This design was run with modified .lib files in place of the original ASAP7 PDK's. Gate delays, capacitances and power were changed (see the excerpt below), so these are not the results of the original ASAP7. The PDK's .lef, .gds and wire RC files are unchanged.

$ cat src/rtl/seq_muldiv_if.sv
// Operand/result bundle between the register-file read ports, the control FSM and seq_muldiv.
// The master drives operands and start_L; the slave (the unit) returns status and results.
interface seq_muldiv_if #(
    parameter int WIDTH = 16
);
    logic [WIDTH-1:0] opA;
    logic [WIDTH-1:0] opB;
    logic             opDiv;
    logic             start_L;
    logic             busy;
    logic             done;
    logic [WIDTH-1:0] resHi;
    logic [WIDTH-1:0] resLo;
    logic             divZero;

    modport master (
        output opA, opB, opDiv, start_L,
        input  busy, done, resHi, resLo, divZero
    );

    modport slave (
        input  opA, opB, opDiv, start_L,
        output busy, done, resHi, resLo, divZero
    );
endinterface

$ cat src/rtl/seq_muldiv.sv
// Iterative unsigned multiply (shift-add) / divide (restoring) unit, one result bit per clock.
// The {hi,lo} pair is the working register and doubles as the visible result.
module seq_muldiv #(
    parameter  int WIDTH = 16,
    localparam int CNT_W = $clog2(WIDTH)
) (
    input  logic            clock,
    input  logic            reset_L,
    seq_muldiv_if.slave     bus,
    output logic [1:0]      dbg_state
);
    localparam logic [1:0] IDLE = 2'd0;
    localparam logic [1:0] RUN  = 2'd1;
    localparam logic [1:0] DONE = 2'd2;

    localparam logic [CNT_W-1:0] LAST = CNT_W'(WIDTH - 1);

    logic [1:0]       state_q, state_d;
    logic [CNT_W-1:0] cnt_q, cnt_d;
    logic [WIDTH-1:0] opnd_q, opnd_d;
    logic             div_q, div_d;
    logic [WIDTH-1:0] hi_q, hi_d;
    logic [WIDTH-1:0] lo_q, lo_d;
    logic             dz_q, dz_d;

    logic [WIDTH:0]   mul_sum;
    logic [WIDTH-1:0] rem_low;
    logic [WIDTH-1:0] rem_sub;
    logic             rem_ge;

    // Handshake: start_L is sampled low in IDLE or DONE to accept an operation; busy is
    // high for the whole RUN phase; done is a one-cycle pulse during which results are final.
    always_comb begin
        state_d = state_q;
        cnt_d   = cnt_q;
        opnd_d  = opnd_q;
        div_d   = div_q;
        hi_d    = hi_q;
        lo_d    = lo_q;
        dz_d    = dz_q;

        mul_sum = {1'b0, hi_q} + (lo_q[0] ? {1'b0, opnd_q} : '0);
        // Shifted partial remainder is {hi_q, lo_q msb}; its top bit alone guarantees it exceeds the divisor.
        rem_low = {hi_q[WIDTH-2:0], lo_q[WIDTH-1]};
        rem_ge  = hi_q[WIDTH-1] | (rem_low >= opnd_q);
        rem_sub = rem_low - opnd_q;

        case (state_q)
            IDLE, DONE: begin
                if (!bus.start_L) begin
                    opnd_d = bus.opDiv ? bus.opB : bus.opA;
                    div_d  = bus.opDiv;
                    cnt_d  = '0;
                    dz_d   = 1'b0;
                    if (bus.opDiv && (bus.opB == '0)) begin
                        hi_d    = bus.opA;
                        lo_d    = '1;
                        dz_d    = 1'b1;
                        state_d = DONE;
                    end else begin
                        hi_d    = '0;
                        lo_d    = bus.opDiv ? bus.opA : bus.opB;
                        state_d = RUN;
                    end
                end else if (state_q == DONE) begin
                    state_d = IDLE;
                end
            end
            RUN: begin
                if (div_q) begin
                    hi_d = rem_ge ? rem_sub : rem_low;
                    lo_d = {lo_q[WIDTH-2:0], rem_ge};
                end else begin
                    {hi_d, lo_d} = {mul_sum, lo_q[WIDTH-1:1]};
                end
                cnt_d = cnt_q + CNT_W'(1);
                if (cnt_q == LAST) begin
                    state_d = DONE;
                end
            end
            default: state_d = IDLE;
        endcase
    end

    always_ff @(posedge clock or negedge reset_L) begin
        if (!reset_L) begin
            state_q <= IDLE;
            cnt_q   <= '0;
            opnd_q  <= '0;
            div_q   <= 1'b0;
            hi_q    <= '0;
            lo_q    <= '0;
            dz_q    <= 1'b0;
        end else begin
            state_q <= state_d;
            cnt_q   <= cnt_d;
            opnd_q  <= opnd_d;
            div_q   <= div_d;
            hi_q    <= hi_d;
            lo_q    <= lo_d;
            dz_q    <= dz_d;
        end
    end

    assign bus.busy    = (state_q == RUN);
    assign bus.done    = (state_q == DONE);
    assign bus.resHi   = hi_q;
    assign bus.resLo   = lo_q;
    assign bus.divZero = dz_q;
    assign dbg_state   = state_q;
endmodule

$ cat src/flat_wrapper.sv
// flat-port wrapper written by rule: the top's interface ports become plain ports
module seq_muldiv_flat 
#(
    parameter  int WIDTH = 16,
    localparam int CNT_W = $clog2(WIDTH)
)
  (clock, reset_L, dbg_state, bus_opA, bus_opB, bus_opDiv, bus_start_L, bus_busy, bus_done, bus_resHi, bus_resLo, bus_divZero);
  seq_muldiv_if #(.WIDTH(WIDTH)) bus_i ();
  input  logic clock;
  input  logic reset_L;
  output logic [1:0] dbg_state;
  input wire logic [$bits(bus_i.opA)-1:0] bus_opA;
  input wire logic [$bits(bus_i.opB)-1:0] bus_opB;
  input wire logic [$bits(bus_i.opDiv)-1:0] bus_opDiv;
  input wire logic [$bits(bus_i.start_L)-1:0] bus_start_L;
  output wire logic [$bits(bus_i.busy)-1:0] bus_busy;
  output wire logic [$bits(bus_i.done)-1:0] bus_done;
  output wire logic [$bits(bus_i.resHi)-1:0] bus_resHi;
  output wire logic [$bits(bus_i.resLo)-1:0] bus_resLo;
  output wire logic [$bits(bus_i.divZero)-1:0] bus_divZero;
  assign bus_i.opA = bus_opA;
  assign bus_i.opB = bus_opB;
  assign bus_i.opDiv = bus_opDiv;
  assign bus_i.start_L = bus_start_L;
  assign bus_busy = bus_i.busy;
  assign bus_done = bus_i.done;
  assign bus_resHi = bus_i.resHi;
  assign bus_resLo = bus_i.resLo;
  assign bus_divZero = bus_i.divZero;
  seq_muldiv #(.WIDTH(WIDTH)) u_core (.clock(clock), .reset_L(reset_L), .bus(bus_i), .dbg_state(dbg_state));
endmodule
$ cat config.mk
export PLATFORM = asap7
export DESIGN_NAME = seq_muldiv_flat
export DESIGN_NICKNAME = d
export VERILOG_FILES = /design/src/rtl/seq_muldiv_if.sv /design/src/rtl/seq_muldiv.sv /design/src/flat_wrapper.sv
export SDC_FILE = /design/constraint.sdc
export NUM_CORES = 1
export LEC_CHECK = 0
export BUFFER_PORTS_ARGS = -buffer_cell BUFx2_ASAP7_75t_R
export CAP_MARGIN = 40
export CORE_UTILIZATION = 55
export CORNER = WC
export DETAILED_ROUTE_END_ITERATION = 6
export GPL_TIMING_DRIVEN = 0
export PLACE_DENSITY = 0.79
export SLEW_MARGIN = 20
export SYNTH_ARGS = -nofsm -noshare
export SYNTH_HDL_FRONTEND = slang
export SYNTH_SLANG_ARGS = --single-unit
export WC_NLDM_LIB_FILES = /design/modified/asap7sc7p5t_AO_RVT_SS_nldm_211120.lib /design/modified/asap7sc7p5t_INVBUF_RVT_SS_nldm_220122.lib /design/modified/asap7sc7p5t_OA_RVT_SS_nldm_211120.lib /design/modified/asap7sc7p5t_SIMPLE_RVT_SS_nldm_211120.lib /design/modified/asap7sc7p5t_SEQ_RVT_SS_nldm_220123.lib
$ cat constraint.sdc
# times in ps, capacitances in fF
create_clock -name clock -period 1715 [get_ports clock]
set_input_delay 343 -clock clock [delete_from_list [all_inputs] [get_ports clock]]
set_output_delay 343 -clock clock [all_outputs]
set_load 2 [all_outputs]
$ cat asap7_excerpts/config.mk
# Some lines of asap7/config.mk
# The design's config.mk overrides what is set with ?=.
export DONT_USE_CELLS          = *x1p*_ASAP7* *xp*_ASAP7*
export DONT_USE_CELLS          += SDF* ICG*
export IO_PLACER_H             ?= M4
export IO_PLACER_V             ?= M5
export MIN_ROUTING_LAYER       ?= M2
export MIN_CLK_ROUTING_LAYER   ?= M4
export MAX_ROUTING_LAYER       ?= M7
$ cat asap7_excerpts/tech.lef
# Some lines of asap7/lef/asap7_tech_1x_201209.lef
LAYER M1
  TYPE ROUTING ;
  DIRECTION VERTICAL ;
  PITCH 0.036 ;
  WIDTH 0.018 ;
END M1
LAYER M2
  TYPE ROUTING ;
  DIRECTION HORIZONTAL ;
  WIDTH 0.018 ;
  PITCH 0.045 0.036 ;
END M2
LAYER M3
  TYPE ROUTING ;
  DIRECTION VERTICAL ;
  PITCH 0.036 ;
  WIDTH 0.018 ;
END M3
LAYER M4
  TYPE ROUTING ;
  DIRECTION HORIZONTAL ;
  PITCH 0.048 ;
  WIDTH 0.024 ;
END M4
LAYER M5
  TYPE ROUTING ;
  DIRECTION VERTICAL ;
  PITCH 0.048 ;
  WIDTH 0.024 ;
END M5
LAYER M6
  TYPE ROUTING ;
  DIRECTION HORIZONTAL ;
  PITCH 0.064 ;
  WIDTH 0.032 ;
END M6
LAYER M7
  TYPE ROUTING ;
  DIRECTION VERTICAL ;
  PITCH 0.064 ;
  WIDTH 0.032 ;
  TYPE ROUTING ;
  DIRECTION VERTICAL ;
END M7
# Some lines of asap7/lef/asap7sc7p5t_28_R_1x_220121a.lef
SITE asap7sc7p5t
  CLASS CORE ;
  SIZE 0.054 BY 0.270 ;
END asap7sc7p5t
$ cat asap7_excerpts/setRC.tcl
# Some lines of asap7/setRC.tcl
# Resistance in kohm and capacitance in fF, per um of wire. Final timing uses extracted values instead.
set_layer_rc -layer M2 -resistance 4.62311E-02 -capacitance 1.84542E-01
set_layer_rc -layer M3 -resistance 3.63251E-02 -capacitance 1.53955E-01
set_layer_rc -layer M4 -resistance 2.03083E-02 -capacitance 1.89434E-01
set_layer_rc -layer M5 -resistance 1.93005E-02 -capacitance 1.71593E-01
set_layer_rc -layer M6 -resistance 1.18619E-02 -capacitance 1.76146E-01
set_layer_rc -layer M7 -resistance 1.25311E-02 -capacitance 1.47030E-01
set_wire_rc -signal -resistance 3.23151E-02 -capacitance 1.73323E-01
set_wire_rc -clock -resistance 5.13971E-02 -capacitance 1.44549E-01
$ cat asap7_excerpts/modified/cells.lib
/* modified .lib (not the original values) */
/* An excerpt, not the whole library; the values are the modified ones that the flow read. It holds,
   for a selection of cell families, the type with the most instances after synthesis of the first
   run. Some cells of the worst setup path after synthesis of the first run are included. Some of
   that path's arcs have their delay table, with only the index points near the path's slews and
   loads. Where several tables fit an arc's edges, the slowest sets its delay; tables that set no
   delay on this path are left out. The other tables are samples, cut to their first index points.
   All files have the units and conditions of the first. Everything else is left out. */
/* /design/modified/asap7sc7p5t_AO_RVT_SS_nldm_211120.lib (modified) */
library (asap7sc7p5t_AO_RVT_SS_nldm_211120) {
  delay_model : table_lookup;
  capacitive_load_unit (1,ff);
  leakage_power_unit : "1pW";
  time_unit : "1ps";
  voltage_unit : "1V";
  nom_voltage : 0.63;
  lu_table_template (delay_template_7x7_x1) {
    variable_1 : input_net_transition;
    variable_2 : total_output_net_capacitance;
  }
  power_lut_template (power_template_7x7_x1) {
    variable_1 : input_transition_time;
    variable_2 : total_output_net_capacitance;
  }
  cell (AO21x1_ASAP7_75t_R) {
    area : 0.08748;
    leakage_power () {
      value : 1707.26;
    }
    pin (Y) {
      direction : output;
      function : "(A1 * A2) + (B)";
      timing () {
        related_pin : "A2";
        timing_sense : positive_unate;
        timing_type : combinational;
        cell_rise (delay_template_7x7_x1) {
          index_1 ("20, 40, 80");
          index_2 ("0.72, 1.44, 2.88");
          values ( \
            "38.2841, 45.1062, 57.73", \
            "45.5888, 52.474, 65.083", \
            "55.4323, 62.4478, 75.2847" \
          );
        }
      }
      internal_power () {
        related_pin : "B";
        when : "(!A1 * !A2)";
        rise_power (power_template_7x7_x1) {
          index_1 ("5, 10");
          index_2 ("0.72, 1.44, 2.88");
          values ( \
            "0.0908241, 0.0938036, 0.0960806", \
            "0.0881933, 0.091288, 0.0937802" \
          );
        }
      }
    }
    pin (A1) {
      direction : input;
      capacitance : 0.499071;
      rise_capacitance : 0.499071;
      fall_capacitance : 0.491848;
    }
    pin (A2) {
      direction : input;
      capacitance : 0.512404;
      rise_capacitance : 0.512174;
      fall_capacitance : 0.512404;
    }
    pin (B) {
      direction : input;
      capacitance : 0.513267;
      rise_capacitance : 0.509581;
      fall_capacitance : 0.513267;
    }
  }
}
/* /design/modified/asap7sc7p5t_INVBUF_RVT_SS_nldm_220122.lib (modified) */
library (asap7sc7p5t_INVBUF_RVT_SS_nldm_211120) {
  lu_table_template (delay_template_7x7_x1) {
    variable_1 : input_net_transition;
    variable_2 : total_output_net_capacitance;
  }
  cell (BUFx2_ASAP7_75t_R) {
    area : 0.0729;
    leakage_power () {
      value : 2734.55;
    }
    pin (Y) {
      direction : output;
      function : "A";
      timing () {
        related_pin : "A";
        timing_sense : positive_unate;
        timing_type : combinational;
        cell_fall (delay_template_7x7_x1) {
          index_1 ("20, 40");
          index_2 ("2.88, 5.76");
          values ( \
            "45.5045, 55.0637", \
            "54.0211, 63.5423" \
          );
        }
      }
    }
    pin (A) {
      direction : input;
      capacitance : 0.430525;
      rise_capacitance : 0.430525;
      fall_capacitance : 0.430419;
    }
  }
  cell (INVx1_ASAP7_75t_R) {
    area : 0.04374;
    leakage_power () {
      value : 1032.45;
    }
    pin (Y) {
      direction : output;
      function : "!A";
      timing () {
        related_pin : "A";
        timing_sense : negative_unate;
        timing_type : combinational;
        cell_rise (delay_template_7x7_x1) {
          index_1 ("5, 10");
          index_2 ("0.72, 1.44, 2.88");
          values ( \
            "12.42, 18.2791, 29.8484", \
            "14.6319, 20.5314, 32.1139" \
          );
        }
      }
    }
    pin (A) {
      direction : input;
      capacitance : 0.561403;
      rise_capacitance : 0.561403;
      fall_capacitance : 0.560769;
    }
  }
}
/* /design/modified/asap7sc7p5t_OA_RVT_SS_nldm_211120.lib (modified) */
library (asap7sc7p5t_OA_RVT_SS_nldm_211120) {
  lu_table_template (delay_template_7x7_x1) {
    variable_1 : input_net_transition;
    variable_2 : total_output_net_capacitance;
  }
  cell (OA211x2_ASAP7_75t_R) {
    area : 0.11664;
    leakage_power () {
      value : 3165.06;
    }
    pin (Y) {
      direction : output;
      function : "(A1 * B * C) + (A2 * B * C)";
      timing () {
        related_pin : "C";
        timing_sense : positive_unate;
        timing_type : combinational;
        when : "(A1 * !A2 * B)";
        cell_rise (delay_template_7x7_x1) {
          index_1 ("5, 10, 20");
          index_2 ("1.44, 2.88, 5.76");
          values ( \
            "48.8859, 56.9532, 70.5117", \
            "50.4814, 58.5519, 72.1108", \
            "53.2434, 61.3262, 74.8846" \
          );
        }
      }
    }
    pin (A1) {
      direction : input;
      capacitance : 0.416317;
      rise_capacitance : 0.41405;
      fall_capacitance : 0.416317;
    }
    pin (A2) {
      direction : input;
      capacitance : 0.442891;
      rise_capacitance : 0.442891;
      fall_capacitance : 0.442477;
    }
    pin (B) {
      direction : input;
      capacitance : 0.335747;
      rise_capacitance : 0.335747;
      fall_capacitance : 0.33114;
    }
    pin (C) {
      direction : input;
      capacitance : 0.345144;
      rise_capacitance : 0.345144;
      fall_capacitance : 0.338807;
    }
  }
}
/* /design/modified/asap7sc7p5t_SIMPLE_RVT_SS_nldm_211120.lib (modified) */
library (asap7sc7p5t_SIMPLE_RVT_SS_nldm_211120) {
  lu_table_template (delay_template_7x7_x1) {
    variable_1 : input_net_transition;
    variable_2 : total_output_net_capacitance;
  }
  power_lut_template (power_template_7x7_x1) {
    variable_1 : input_transition_time;
    variable_2 : total_output_net_capacitance;
  }
  cell (AND2x2_ASAP7_75t_R) {
    area : 0.08748;
    leakage_power () {
      value : 4381.41;
    }
    pin (Y) {
      direction : output;
      function : "(A * B)";
      timing () {
        related_pin : "B";
        timing_sense : positive_unate;
        timing_type : combinational;
        cell_rise (delay_template_7x7_x1) {
          index_1 ("5, 10, 20");
          index_2 ("1.44, 2.88, 5.76");
          values ( \
            "32.4766, 39.0704, 50.6848", \
            "34.385, 40.9762, 52.5532", \
            "38.1204, 44.6935, 56.311" \
          );
        }
      }
    }
    pin (A) {
      direction : input;
      capacitance : 0.353522;
      rise_capacitance : 0.353522;
      fall_capacitance : 0.345352;
    }
    pin (B) {
      direction : input;
      capacitance : 0.387407;
      rise_capacitance : 0.387012;
      fall_capacitance : 0.387407;
    }
  }
  cell (MAJx2_ASAP7_75t_R) {
    area : 0.13122;
    leakage_power () {
      value : 4708.64;
    }
    pin (Y) {
      direction : output;
      function : "(A * B) + (A * C) + (B * C)";
      timing () {
        related_pin : "A";
        timing_sense : positive_unate;
        timing_type : combinational;
        cell_rise (delay_template_7x7_x1) {
          index_1 ("5, 10");
          index_2 ("1.44, 2.88");
          values ( \
            "55.1754, 65.4231", \
            "57.8296, 68.0488" \
          );
        }
      }
    }
    pin (A) {
      direction : input;
      capacitance : 0.544762;
      rise_capacitance : 0.544482;
      fall_capacitance : 0.544762;
    }
    pin (B) {
      direction : input;
      capacitance : 1.02531;
      rise_capacitance : 1.01707;
      fall_capacitance : 1.02531;
    }
    pin (C) {
      direction : input;
      capacitance : 0.864969;
      rise_capacitance : 0.864969;
      fall_capacitance : 0.863296;
    }
  }
  cell (NAND2x1_ASAP7_75t_R) {
    area : 0.08748;
    leakage_power () {
      value : 1315.67;
    }
    pin (Y) {
      direction : output;
      function : "(!A) + (!B)";
      timing () {
        related_pin : "A";
        timing_sense : negative_unate;
        timing_type : combinational;
        cell_rise (delay_template_7x7_x1) {
          index_1 ("5, 10");
          index_2 ("0.72, 1.44");
          values ( \
            "23.3991, 30.8186", \
            "25.9693, 33.4526" \
          );
        }
      }
    }
    pin (A) {
      direction : input;
      capacitance : 0.739919;
      rise_capacitance : 0.739919;
      fall_capacitance : 0.713936;
    }
    pin (B) {
      direction : input;
      capacitance : 0.739555;
      rise_capacitance : 0.739482;
      fall_capacitance : 0.739555;
    }
  }
  cell (NOR2x1_ASAP7_75t_R) {
    area : 0.08748;
    leakage_power () {
      value : 1947.64;
    }
    pin (Y) {
      direction : output;
      function : "(!A * !B)";
      timing () {
        related_pin : "B";
        timing_sense : negative_unate;
        timing_type : combinational;
        cell_rise (delay_template_7x7_x1) {
          index_1 ("10, 20, 40, 80");
          index_2 ("1.44, 2.88");
          values ( \
            "18.0796, 27.2931", \
            "21.0346, 30.3149", \
            "26.5933, 36.5907", \
            "33.4547, 46.9874" \
          );
        }
      }
    }
    pin (A) {
      direction : input;
      capacitance : 1.07183;
      rise_capacitance : 1.04092;
      fall_capacitance : 1.07183;
    }
    pin (B) {
      direction : input;
      capacitance : 1.08945;
      rise_capacitance : 1.08945;
      fall_capacitance : 1.08748;
    }
  }
  cell (OR3x1_ASAP7_75t_R) {
    area : 0.08748;
    leakage_power () {
      value : 1778.58;
    }
    pin (Y) {
      direction : output;
      function : "(A) + (B) + (C)";
      timing () {
        related_pin : "B";
        timing_sense : positive_unate;
        timing_type : combinational;
        cell_fall (delay_template_7x7_x1) {
          index_1 ("20, 40, 80, 160");
          index_2 ("0.72, 1.44, 2.88");
          values ( \
            "80.7463, 90.5167, 106.497", \
            "88.4501, 98.2463, 114.159", \
            "101.723, 111.913, 128.395", \
            "120.831, 131.537, 148.58" \
          );
        }
      }
    }
    pin (A) {
      direction : input;
      capacitance : 0.42836;
      rise_capacitance : 0.42836;
      fall_capacitance : 0.427782;
    }
    pin (B) {
      direction : input;
      capacitance : 0.398504;
      rise_capacitance : 0.393361;
      fall_capacitance : 0.398504;
    }
    pin (C) {
      direction : input;
      capacitance : 0.398911;
      rise_capacitance : 0.391942;
      fall_capacitance : 0.398911;
    }
  }
  cell (TIEHIx1_ASAP7_75t_R) {
    area : 0.04374;
    leakage_power () {
      value : 1.51222;
    }
    pin (H) {
      direction : output;
      function : "1";
    }
  }
  cell (XNOR2x2_ASAP7_75t_R) {
    area : 0.16038;
    leakage_power () {
      value : 6297.52;
    }
    pin (Y) {
      direction : output;
      function : "(A * B) + (!A * !B)";
      timing () {
        related_pin : "A";
        timing_sense : positive_unate;
        timing_type : combinational;
        when : "B";
        cell_rise (delay_template_7x7_x1) {
          index_1 ("5, 10, 20");
          index_2 ("1.44, 2.88, 5.76");
          values ( \
            "54.1395, 64.131, 81.3945", \
            "56.3863, 66.3813, 83.6465", \
            "60.8147, 70.7913, 88.0619" \
          );
        }
      }
      internal_power () {
        related_pin : "B";
        when : "!A";
        rise_power (power_template_7x7_x1) {
          index_1 ("5, 10, 20");
          index_2 ("1.44, 2.88");
          values ( \
            "0.470632, 0.477347", \
            "0.466326, 0.472899", \
            "0.462077, 0.468689" \
          );
        }
      }
    }
    pin (A) {
      direction : input;
      capacitance : 0.965344;
      rise_capacitance : 0.964473;
      fall_capacitance : 0.965344;
    }
    pin (B) {
      direction : input;
      capacitance : 0.918906;
      rise_capacitance : 0.918906;
      fall_capacitance : 0.827803;
    }
  }
}
/* /design/modified/asap7sc7p5t_SEQ_RVT_SS_nldm_220123.lib (modified) */
library (asap7sc7p5t_SEQ_RVT_SS_nldm_220123) {
  lu_table_template (delay_template_7x7) {
    variable_1 : input_net_transition;
    variable_2 : total_output_net_capacitance;
  }
  power_lut_template (passive_power_template_7x1) {
    variable_1 : input_transition_time;
  }
  cell (DFFASRHQNx1_ASAP7_75t_R) {
    area : 0.37908;
    leakage_power () {
      value : 5125.62;
    }
    pin (QN) {
      direction : output;
      function : "IQN";
      timing () {
        related_pin : "CLK";
        timing_sense : non_unate;
        timing_type : rising_edge;
        cell_rise (delay_template_7x7) {
          index_1 ("5, 10, 20");
          index_2 ("0.72, 1.44, 2.88");
          values ( \
            "119.15, 131.996, 153.299", \
            "122.06, 134.93, 156.226", \
            "127.935, 140.817, 162.116" \
          );
        }
      }
    }
    pin (CLK) {
      direction : input;
      capacitance : 0.373225;
      rise_capacitance : 0.373225;
      fall_capacitance : 0.372721;
      internal_power () {
        when : "(!D * !RESETN * !SETN * !QN)";
        rise_power (passive_power_template_7x1) {
          index_1 ("5, 10, 20");
          values ( \
            "0.373592, 0.370825, 0.366443" \
          );
        }
      }
    }
    pin (D) {
      direction : input;
      capacitance : 0.453917;
      rise_capacitance : 0.453917;
      fall_capacitance : 0.448656;
    }
    pin (RESETN) {
      direction : input;
      capacitance : 0.605461;
      rise_capacitance : 0.605461;
      fall_capacitance : 0.602917;
    }
    pin (SETN) {
      direction : input;
      capacitance : 0.882713;
      rise_capacitance : 0.882713;
      fall_capacitance : 0.882274;
    }
    ff (IQN,IQNN) {
      clear : "!SETN";
      clocked_on : "CLK";
      next_state : "!D";
      preset : "!RESETN";
    }
  }
}
# results with the modified .lib
-- Cells and area after synthesis of the first run, for the excerpt's cell types
- instances and area (cell type ; number ; area of all instances (sq um)):
    INVx1 ; 83 ; 3.630
    AO21x1 ; 59 ; 5.161
    DFFASRHQNx1 ; 56 ; 21.228
    XNOR2x2 ; 56 ; 8.981
    NAND2x1 ; 50 ; 4.374
    BUFx2 ; 50 ; 3.645
    OA211x2 ; 44 ; 5.132
    AND2x2 ; 43 ; 3.762
    NOR2x1 ; 40 ; 3.499
    OR3x1 ; 21 ; 1.837
    MAJx2 ; 17 ; 2.231
    TIEHIx1 ; 1 ; 0.044
    other types (31) ; 230 ; 27.921
    all cells ; 750 ; 91.446

-- Worst setup path after synthesis of the first run, arc by arc
Ideal clock, no wire load.
- path type: input to register
- input arrival: 343.0 ps
- arc by arc (cell type ; timing arc ; edge in and out ; input slew (ps) ; fanout ; load (fF) ; cell delay (ps) ; arrival at the output (ps)):
    OR4x1 ; D -> Y ; fall -> fall ; 0.0 ; 1 ; 0.37 ; 93.4 ; 436.4
    OR5x1 ; E -> Y ; fall -> fall ; 33.0 ; 2 ; 1.47 ; 147.0 ; 583.4
    OR3x1 ; B -> Y ; fall -> fall ; 61.2 ; 1 ; 0.43 ; 91.5 ; 674.8
    BUFx2 ; A -> Y ; fall -> fall ; 30.0 ; 8 ; 3.75 ; 52.7 ; 727.5
    NOR2x1 ; B -> Y ; fall -> rise ; 31.6 ; 5 ; 2.37 ; 30.5 ; 758.0
    AO21x1 ; A2 -> Y ; rise -> rise ; 43.7 ; 1 ; 0.39 ; 43.3 ; 801.3
    AND2x2 ; B -> Y ; rise -> rise ; 18.1 ; 1 ; 0.35 ; 32.4 ; 833.8
    OA211x2 ; C -> Y ; rise -> rise ; 14.2 ; 1 ; 0.43 ; 46.0 ; 879.7
    OR3x1 ; A -> Y ; rise -> rise ; 21.4 ; 1 ; 0.50 ; 41.4 ; 921.1
    BUFx3 ; A -> Y ; rise -> rise ; 22.8 ; 1 ; 0.45 ; 30.9 ; 952.0
- arrival time: 952.0 ps
- data required time: 1662.0 ps
- slack: 710.1 ps

# results with the modified .lib
==> results of run 1 <==
-- worst register-to-register path: stages, from the launching register on --
cell         delay [ps]
DFFASRHQNx1         140
BUFx2                61
INVx1                29
AND2x2               44
FAx1                 86
AO21x1               79
AO211x2              70
AND3x1               49
OA211x2              68
OA21x2               81
BUFx2                89
AND3x1               69
XNOR2x2              70
AO31x2               43
-- sequential cells by signal, indices dropped and copies added (netlist names) --
| register | cells |
|---|---|
| u_core.bus.resHi | 16 |
| u_core.dbg_state | 2 |
| u_core.bus.resLo | 16 |
| u_core.div_q | 1 |
| u_core.bus.divZero | 1 |
| u_core.cnt_q | 4 |
| u_core.opnd_q | 16 |
-- cells by family after synthesis --
| kind of cell | share of synthesized area |
|---|---|
| adder cells (fa/ha/maj) | 0.0266 |
| AO/OA/AOI/OAI | 0.296 |
| buffers and inverters | 0.103 |
| flip-flops | 0.232 |
| AND/OR/NAND/NOR | 0.222 |
| XOR/XNOR | 0.120 |
| other | 0.000478 |
-- worst min path at each step --
stage | slack [ps] | start | cells past startpoint | endpoint
floorplan | 129 | u_core.bus.resLo[13] | 1 | u_core.bus.resLo[13]
global placement | 136 | u_core.bus.resLo[13] | 1 | u_core.bus.resLo[13]
detailed placement | 136 | u_core.bus.resLo[13] | 1 | u_core.bus.resLo[13]
CTS | 135 | u_core.bus.resLo[13] | 1 | u_core.bus.resLo[13]
global route | 140 | u_core.bus.resLo[11] | 1 | u_core.bus.resLo[11]
finish | 133 | u_core.bus.resLo[13] | 1 | u_core.bus.resLo[13]
-- through the flow --
step	power, mW	hold WS [ps]
floorplan	0.464	129
global placement	0.513	136
detailed placement	0.516	136
CTS	0.531	135
global route	0.549	140
finish	0.533	133
-- synth_stat cells, types with 4 or more instances --
| library cell | number | area, um^2 |
|---|---|---|
| DFFASRHQNx1 | 56 | 21.2 |
| OR2x2 | 20 | 1.75 |
| AO21x1 | 59 | 5.16 |
| NOR2x1 | 40 | 3.50 |
| AO22x1 | 5 | 0.656 |
| AO222x2 | 8 | 1.40 |
| OR4x1 | 12 | 1.22 |
| NAND2x1 | 50 | 4.37 |
| AO32x1 | 22 | 2.57 |
| XOR2x2 | 8 | 1.28 |
| BUFx2 | 50 | 3.65 |
| OA21x2 | 22 | 2.25 |
| INVx2 | 6 | 0.350 |
| XNOR2x1 | 4 | 0.700 |
| OR3x1 | 21 | 1.84 |
| MAJx2 | 17 | 2.23 |
| BUFx3 | 9 | 0.787 |
| AND2x2 | 43 | 3.76 |
| OA211x2 | 44 | 5.13 |
| OAI21x1 | 19 | 2.22 |
| OA22x2 | 6 | 0.875 |
| OR5x1 | 8 | 0.933 |
| INVx1 | 83 | 3.63 |
| XNOR2x2 | 56 | 8.98 |
| AND3x1 | 23 | 2.01 |
| AOI21x1 | 27 | 3.15 |
-- power by group through the flow --
| stage | logic, mW | registers, mW | clock network, mW |
|---|---|---|---|
| after global routing | 0.422 | 0.110 | 0.0164 |
| after CTS | 0.406 | 0.109 | 0.0157 |
| after detailed placement | 0.405 | 0.111 | 0 |
| final | 0.409 | 0.109 | 0.0157 |
| after global placement | 0.402 | 0.111 | 0 |
| after floorplan | 0.355 | 0.109 | 0 |
-- routing by layer --
layer,wire length [um],vias up,global-route usage
M1,-,2801,-
M2,786,4161,0.286
M3,1160,603,0.258
M4,303,57,0.0252
M5,47,0,0.0222
M6,0,0,0
M7,0,-,0
-- layout make-up --
cell class                      instances  share of cell area
Sequential cell                        56               0.206
Inverter                               90              0.0393
Multi-Input combinational cell        540               0.590
Timing Repair Buffer                   73              0.0567
Clock inverter                          2             0.00141
Clock buffer                            5             0.00495
Tap cell                               94              0.0266
Tie cell                               56              0.0238
Buffer                                 63              0.0518
==> run_results.csv, run 1 <==
group,metric,value,unit
global_route,grt_pass1_wl,3490,um
cells_and_area,final_cells,979,
timing,period_needed,1074,ps
die,die_y,14.9,um
global_route,grt_pass1_vias,6665,
synthesis,avgSynthCellArea,0.122,um^2
placement,portBuffers,71,
synthesis,syn_inst,750,
clock_tree,clockBufferDepth,2,
timing,rsz0062_at_grt,"false",
cells_and_area,multi_input_area,60.8,um^2
clock_tree,cts_tree,"done",
setup_path,worstPathRequired,1372,ps
clock_tree,numCtsBuffers,5,
setup_path,critical_path.n_buffers_inverters,4,
cells_and_area,final_common_cell,"BUFx2",
cells_and_area,seq_area,21.2,um^2
power_and_ir_drop,leakage,1500,nW
power_and_ir_drop,power_switching_share,0.342,
placement,dpl.hpwl,1830,um
detailed_routing,vias,7622,
synthesis,synth_cell_types,43,
setup_path,crit_type,"reg -> out",
timing,fin_skew,8.85,ps
cells_and_area,diodes,0,
global_route,grt_max_degree,28,
clock_tree,cts_setup_buffers,0,
synthesis,synth_sequential_area_ratio,0.232,
die,die_w,14.9,um
die,num_rows,47,
cells_and_area,area_growth,12.7,%
detailed_routing,drc,0,
power_and_ir_drop,p_seq_frac,0.204,
setup_path,cpPeakStageDelay,178,ps
timing,setup_viol,0,
detailed_routing,postRouteAntennaNets,0,
power_and_ir_drop,p_int,349,uW
setup_path,critPathTopFamily,"buffers and inverters",
power_and_ir_drop,comb_power_share,0.766,
setup_path,crit_cells,5,
detailed_routing,drt_iter0_drc,232,
setup_path,crit_chain,"INVx1 -> NAND2x1 -> INVx1 -> BUFx2 -> BUFx2",
synthesis,synth_ff_type,"DFFASRHQNx1",
power_and_ir_drop,p_sw,182,uW
run_status,outcome,"completed",
setup_path,slowest_stage,"DFFASRHQNx1",
timing,timing.final.ws_setup,641,ps
clock_tree,cts_root_buffer,"BUFx4",
setup_path,worstPathArrival,731,ps
synthesis,synth.ff_latch_count,56,
timing,fin_crit_sh,0.626,
setup_path,crit_path_max_fanout,10,
die,initial_utilization,0.561,
setup_path,cp-end-kind,"output port",
synthesis,synth-async-reset-ratio,1.00,
cells_and_area,fillers,978,
detailed_routing,avgRoutedWirePerCell,2.35,um
cells_and_area,final_cell_mix,"BUFx2 (120), INVx1 (83), AO21x1 (59)",
placement,post-place-cells,972,
timing,slew_violations,0,
setup_path,critPathLaunchType,"flop",
timing,max_freq,931,MHz
setup_path,reg2reg_from,"u_core.opnd_q[0]",
detailed_routing,firstDrtPassIters,4,
placement,routabilityCongestion,0.579,
power_and_ir_drop,p_per_area,5170,mW/mm^2
cells_and_area,drive_above_1_share,0.440,
timing,tightest_slew,203,ps
timing,fin_tns_setup,0,ps
setup_path,r2r_end,"u_core.bus.resHi[12]",
cells_and_area,fin_area,103,um^2
clock_tree,cts_resized,0,
die,coreArea,163,um^2
die,die_area,222,um^2
placement,placed_cell_area,102,um^2
setup_path,critPathLaunch,"u_core.dbg_state[0]",
power_and_ir_drop,peakVddDrop,0.00120,V
hold_path,hold_class,"reg -> reg",
global_route,grt_overflow,0,
setup_path,crit_path_end,"bus_busy",
clock_tree,htree_levels,2,
placement,pre_cts_slack,611,ps
flow_run,cap_violations,0,
clock_tree,hold_buffers,0,
clock_tree,clock_latency,110,ps
clock_tree,clk_pin_slew,51,ps
global_route,grt_usage,0.123,
power_and_ir_drop,p_clk_frac,0.029,
detailed_routing,drt-total-wl,2300,um
die,pin_count,73,
timing,hold_violations,0,
cells_and_area,finalNetCount,922,
clock_tree,cts.sinks,56,
setup_path,worst-r2r-setup-slack,706,ps
cells_and_area,utilization,0.632,
setup_path,rr_worst_depth,13,
timing,max-slew-margin-rel,0.366,
detailed_routing,vias_per_cell,7.79,
synthesis,yosysWarnings,1,
synthesis,synthesis.area,91.4,um^2
Power figures use the tool's default switching activity.
==> run 2, diff against run 1 <==
--- a/config.mk
+++ b/config.mk
@@ -5,13 +5,14 @@
 export SDC_FILE = /design/constraint.sdc
 export NUM_CORES = 1
 export LEC_CHECK = 0
+export ABC_AREA = 1
 export BUFFER_PORTS_ARGS = -buffer_cell BUFx2_ASAP7_75t_R
 export CAP_MARGIN = 40
 export CORE_UTILIZATION = 55
 export CORNER = WC
 export DETAILED_ROUTE_END_ITERATION = 6
 export GPL_TIMING_DRIVEN = 0
-export PLACE_DENSITY = 0.79
+export PLACE_DENSITY = 0.81
 export SLEW_MARGIN = 20
 export SYNTH_ARGS = -nofsm -noshare
 export SYNTH_HDL_FRONTEND = slang
==> constraint.sdc (replaced) <==
# times in ps, capacitances in fF
create_clock -name clock -period 920 [get_ports clock]
set_input_delay 184 -clock clock [delete_from_list [all_inputs] [get_ports clock]]
set_output_delay 184 -clock clock [all_outputs]
set_load 2 [all_outputs]
# results with the modified .lib
==> run 2 against run 1 <==
Cell count grew 11%. Cell area is 7.2% higher. Clock power increased by 95%. Worst setup slack lost 610 ps. Clock skew up 0.17 ps. Synthesized cell count up 14%.
==> run_results.csv, run 2 <==
group,metric,value,unit
synthesis,yosysWarnings,1,
cells_and_area,multi_input_area,65.4,um^2
detailed_routing,vias_per_cell,7.28,
placement,dpl.hpwl,1960,um
power_and_ir_drop,finalPower,1.04,mW
setup_path,crit_type,"reg -> reg",
timing,hold_violations,0,
synthesis,synth_sequential_area_ratio,0.216,
power_and_ir_drop,power_switching_share,0.425,
cells_and_area,diodes,0,
timing,fin_skew,9.02,ps
synthesis,synth_top_area_share,0.216,
synthesis,synth.ff_latch_count,56,
detailed_routing,vias,7947,
setup_path,critical_path.n_buffers_inverters,4,
timing,max-slew-margin-rel,0.420,
power_and_ir_drop,comb_power_share,0.770,
placement,routabilityCongestion,0.605,
detailed_routing,avgRoutedWirePerCell,2.18,um
global_route,grt_usage,0.125,
die,initial_utilization,0.558,
global_route,grt_pass1_vias,7228,
die,die_y,15.4,um
synthesis,synth_area_leader_cell,"DFFASRHQNx1",
timing,tightest_slew,185,ps
timing,holdWs,50.9,ps
power_and_ir_drop,p_clk_frac,0.029,
cells_and_area,fin_area,110,um^2
timing,fin_crit_sh,0.967,
setup_path,critPathTopFamily,"buffers and inverters",
timing,max_freq,1120,MHz
setup_path,cp-end-kind,"flop",
synthesis,synthesis.area,98.5,um^2
timing,setup_viol,0,
clock_tree,cts.sinks,56,
cells_and_area,seq_area,21.2,um^2
setup_path,crit_chain,"INVx1 -> NOR2x1 -> FAx1 -> BUFx3 -> INVx1 -> NOR3x1 -> OAI21x1 -> NOR2x1 -> OAI21x1 -> NAND2x2 -> BUFx6f -> OAI21x1 -> AOI21x1 -> NOR2x1 -> OAI21x1",
power_and_ir_drop,p_per_area,9400,mW/mm^2
cells_and_area,final_cell_mix,"NOR2x1 (125), INVx1 (105), BUFx2 (98)",
detailed_routing,drt-total-wl,2380,um
cells_and_area,area_growth,12.2,%
setup_path,crit_path_frequent_cell,"OAI21x1",
setup_path,worstPathArrival,943,ps
timing,period_needed,890,ps
setup_path,reg2reg_from,"u_core.bus.resLo[15]",
power_and_ir_drop,p_sw,442,uW
power_and_ir_drop,p_seq_frac,0.201,
cells_and_area,final_cells,1091,
clock_tree,htree_levels,2,
synthesis,synthTopCellsByCount,"NOR2x1 (125), INVx1 (105), OA21x2 (77)",
power_and_ir_drop,leakage,1620,nW
placement,post-place-cells,1081,
setup_path,critPathLaunchType,"flop",
cells_and_area,finalNetCount,1029,
die,pin_count,73,
global_route,grt_max_degree,28,
setup_path,rr_worst_depth,15,
timing,slew_violations,0,
power_and_ir_drop,p_int,596,uW
synthesis,yosysMostFrequentCell,"NOR2x1",
cells_and_area,utilization,0.626,
setup_path,crit_path_end,"u_core.bus.resHi[14]",
setup_path,crit_cells,15,
setup_path,crit_path_max_fanout,10,
setup_path,worstPathRequired,973,ps
synthesis,yosys-top-cells-area,"DFFASRHQNx1 (22%), NOR2x1 (11%), OAI21x1 (9.0%)",
power_and_ir_drop,peakVddDrop,0.00245,V
die,die_area,237,um^2
synthesis,syn_inst,855,
placement,portBuffers,71,
hold_path,hold_class,"in -> async",
clock_tree,cts_tree,"done",
setup_path,critPathLaunch,"u_core.bus.resLo[15]",
global_route,grt_overflow,0,
synthesis,synth_cell_types,40,
cells_and_area,fillers,961,
die,die_w,15.4,um
cells_and_area,final_common_cell,"NOR2x1",
setup_path,worst-r2r-setup-slack,30,ps
clock_tree,numCtsBuffers,5,
timing,timing.final.ws_setup,30.0,ps
placement,placed_cell_area,110,um^2
detailed_routing,drt_iter0_drc,110,
die,coreArea,176,um^2
detailed_routing,firstDrtPassIters,4,
clock_tree,cts_root_buffer,"BUFx4",
synthesis,synth_ff_type,"DFFASRHQNx1",
synthesis,synth-async-reset-ratio,1.00,
global_route,grt_pass1_wl,3670,um
detailed_routing,drc,0,
run_status,outcome,"completed",
placement,pre_cts_slack,23.3,ps
setup_path,r2r_end,"u_core.bus.resHi[14]",
clock_tree,clockBufferDepth,2,
setup_path,slowest_stage,"DFFASRHQNx1",
detailed_routing,postRouteAntennaNets,0,
clock_tree,clock_latency,105,ps
cells_and_area,drive_above_1_share,0.346,
timing,fin_tns_setup,0,ps
die,num_rows,49,
setup_path,cpPeakStageDelay,190,ps
flow_run,cap_violations,0,
clock_tree,clk_pin_slew,53,ps
synthesis,avgSynthCellArea,0.115,um^2
==> run 2: cell types whose count changed after synthesis, moves of 17 or more <==
cell,change
NOR2x1,+85
OAI21x1,+57
OA21x2,+55
XNOR2x2,-52
OA211x2,-35
AOI22x1,+24
BUFx2,-24
NOR2x2,+23
INVx1,+22
OR2x2,-20
AO32x1,-19
MAJx2,-17
==> run 2: layer usage <==
layer  vias up  wire length, um  track usage  part of all wire
M7           -                0            0                 0
M6           0                0            0                 0
M5           0               47       0.0205             0.020
M4          56              296       0.0210              0.12
M3         570             1230        0.275              0.52
M2        4304              801        0.283              0.34
M1        3017                -            -                 -
==> run 2: worst min path at each step <==
stage | startpoint | cells after the start | endpoint
2_1_floorplan | u_core.bus.resLo[8] | 1 | u_core.bus.resLo[8]
3_3_place_gp | u_core.bus.resLo[8] | 1 | u_core.bus.resLo[8]
3_5_place_dp | u_core.bus.resLo[8] | 1 | u_core.bus.resLo[8]
4_1_cts | reset_L | 1 | u_core.bus.resHi[2]
5_1_grt | reset_L | 1 | u_core.bus.resHi[1]
6_report | reset_L | 1 | u_core.opnd_q[2]
==> run 2: power groups by stage <==
| stage | Clock (mW) | Combinational (mW) | Sequential [mW] |
|---|---|---|---|
| 2_1_floorplan | 0 | 0.691 | 0.208 |
| 3_3_place_gp | 0 | 0.785 | 0.212 |
| 3_5_place_dp | 0 | 0.791 | 0.212 |
| 4_1_cts | 0.0309 | 0.793 | 0.209 |
| 5_1_grt | 0.0326 | 0.830 | 0.211 |
| 6_report | 0.0306 | 0.800 | 0.209 |
==> run 2: area by class of cell <==
type | count | area share
Multi-Input combinational cell | 620 | 0.592
Sequential cell | 56 | 0.192
Inverter | 129 | 0.0594
Timing Repair Buffer | 75 | 0.0540
Buffer | 49 | 0.0478
Tap cell | 98 | 0.0259
Tie cell | 56 | 0.0222
Clock buffer | 8 | 0.00699
==> run 2: timing repair <==
item | CTS | global route
endpoints found under the setup margin | 0 | 7
setup buffers | 0 | 2
gates resized for setup | 0 | 0
hold buffers | 0 | 0
==> run 2: kinds of logic after synthesis <==
group / Yosys count / synth area share
compound gates: 312 / 0.346
xor+xnor: 8 / 0.0130
fa+ha+maj: 1 / 0.00207
buf+inv: 178 / 0.120
flops: 56 / 0.216
other cells: 1 / 0.000444
simple gates: 299 / 0.302
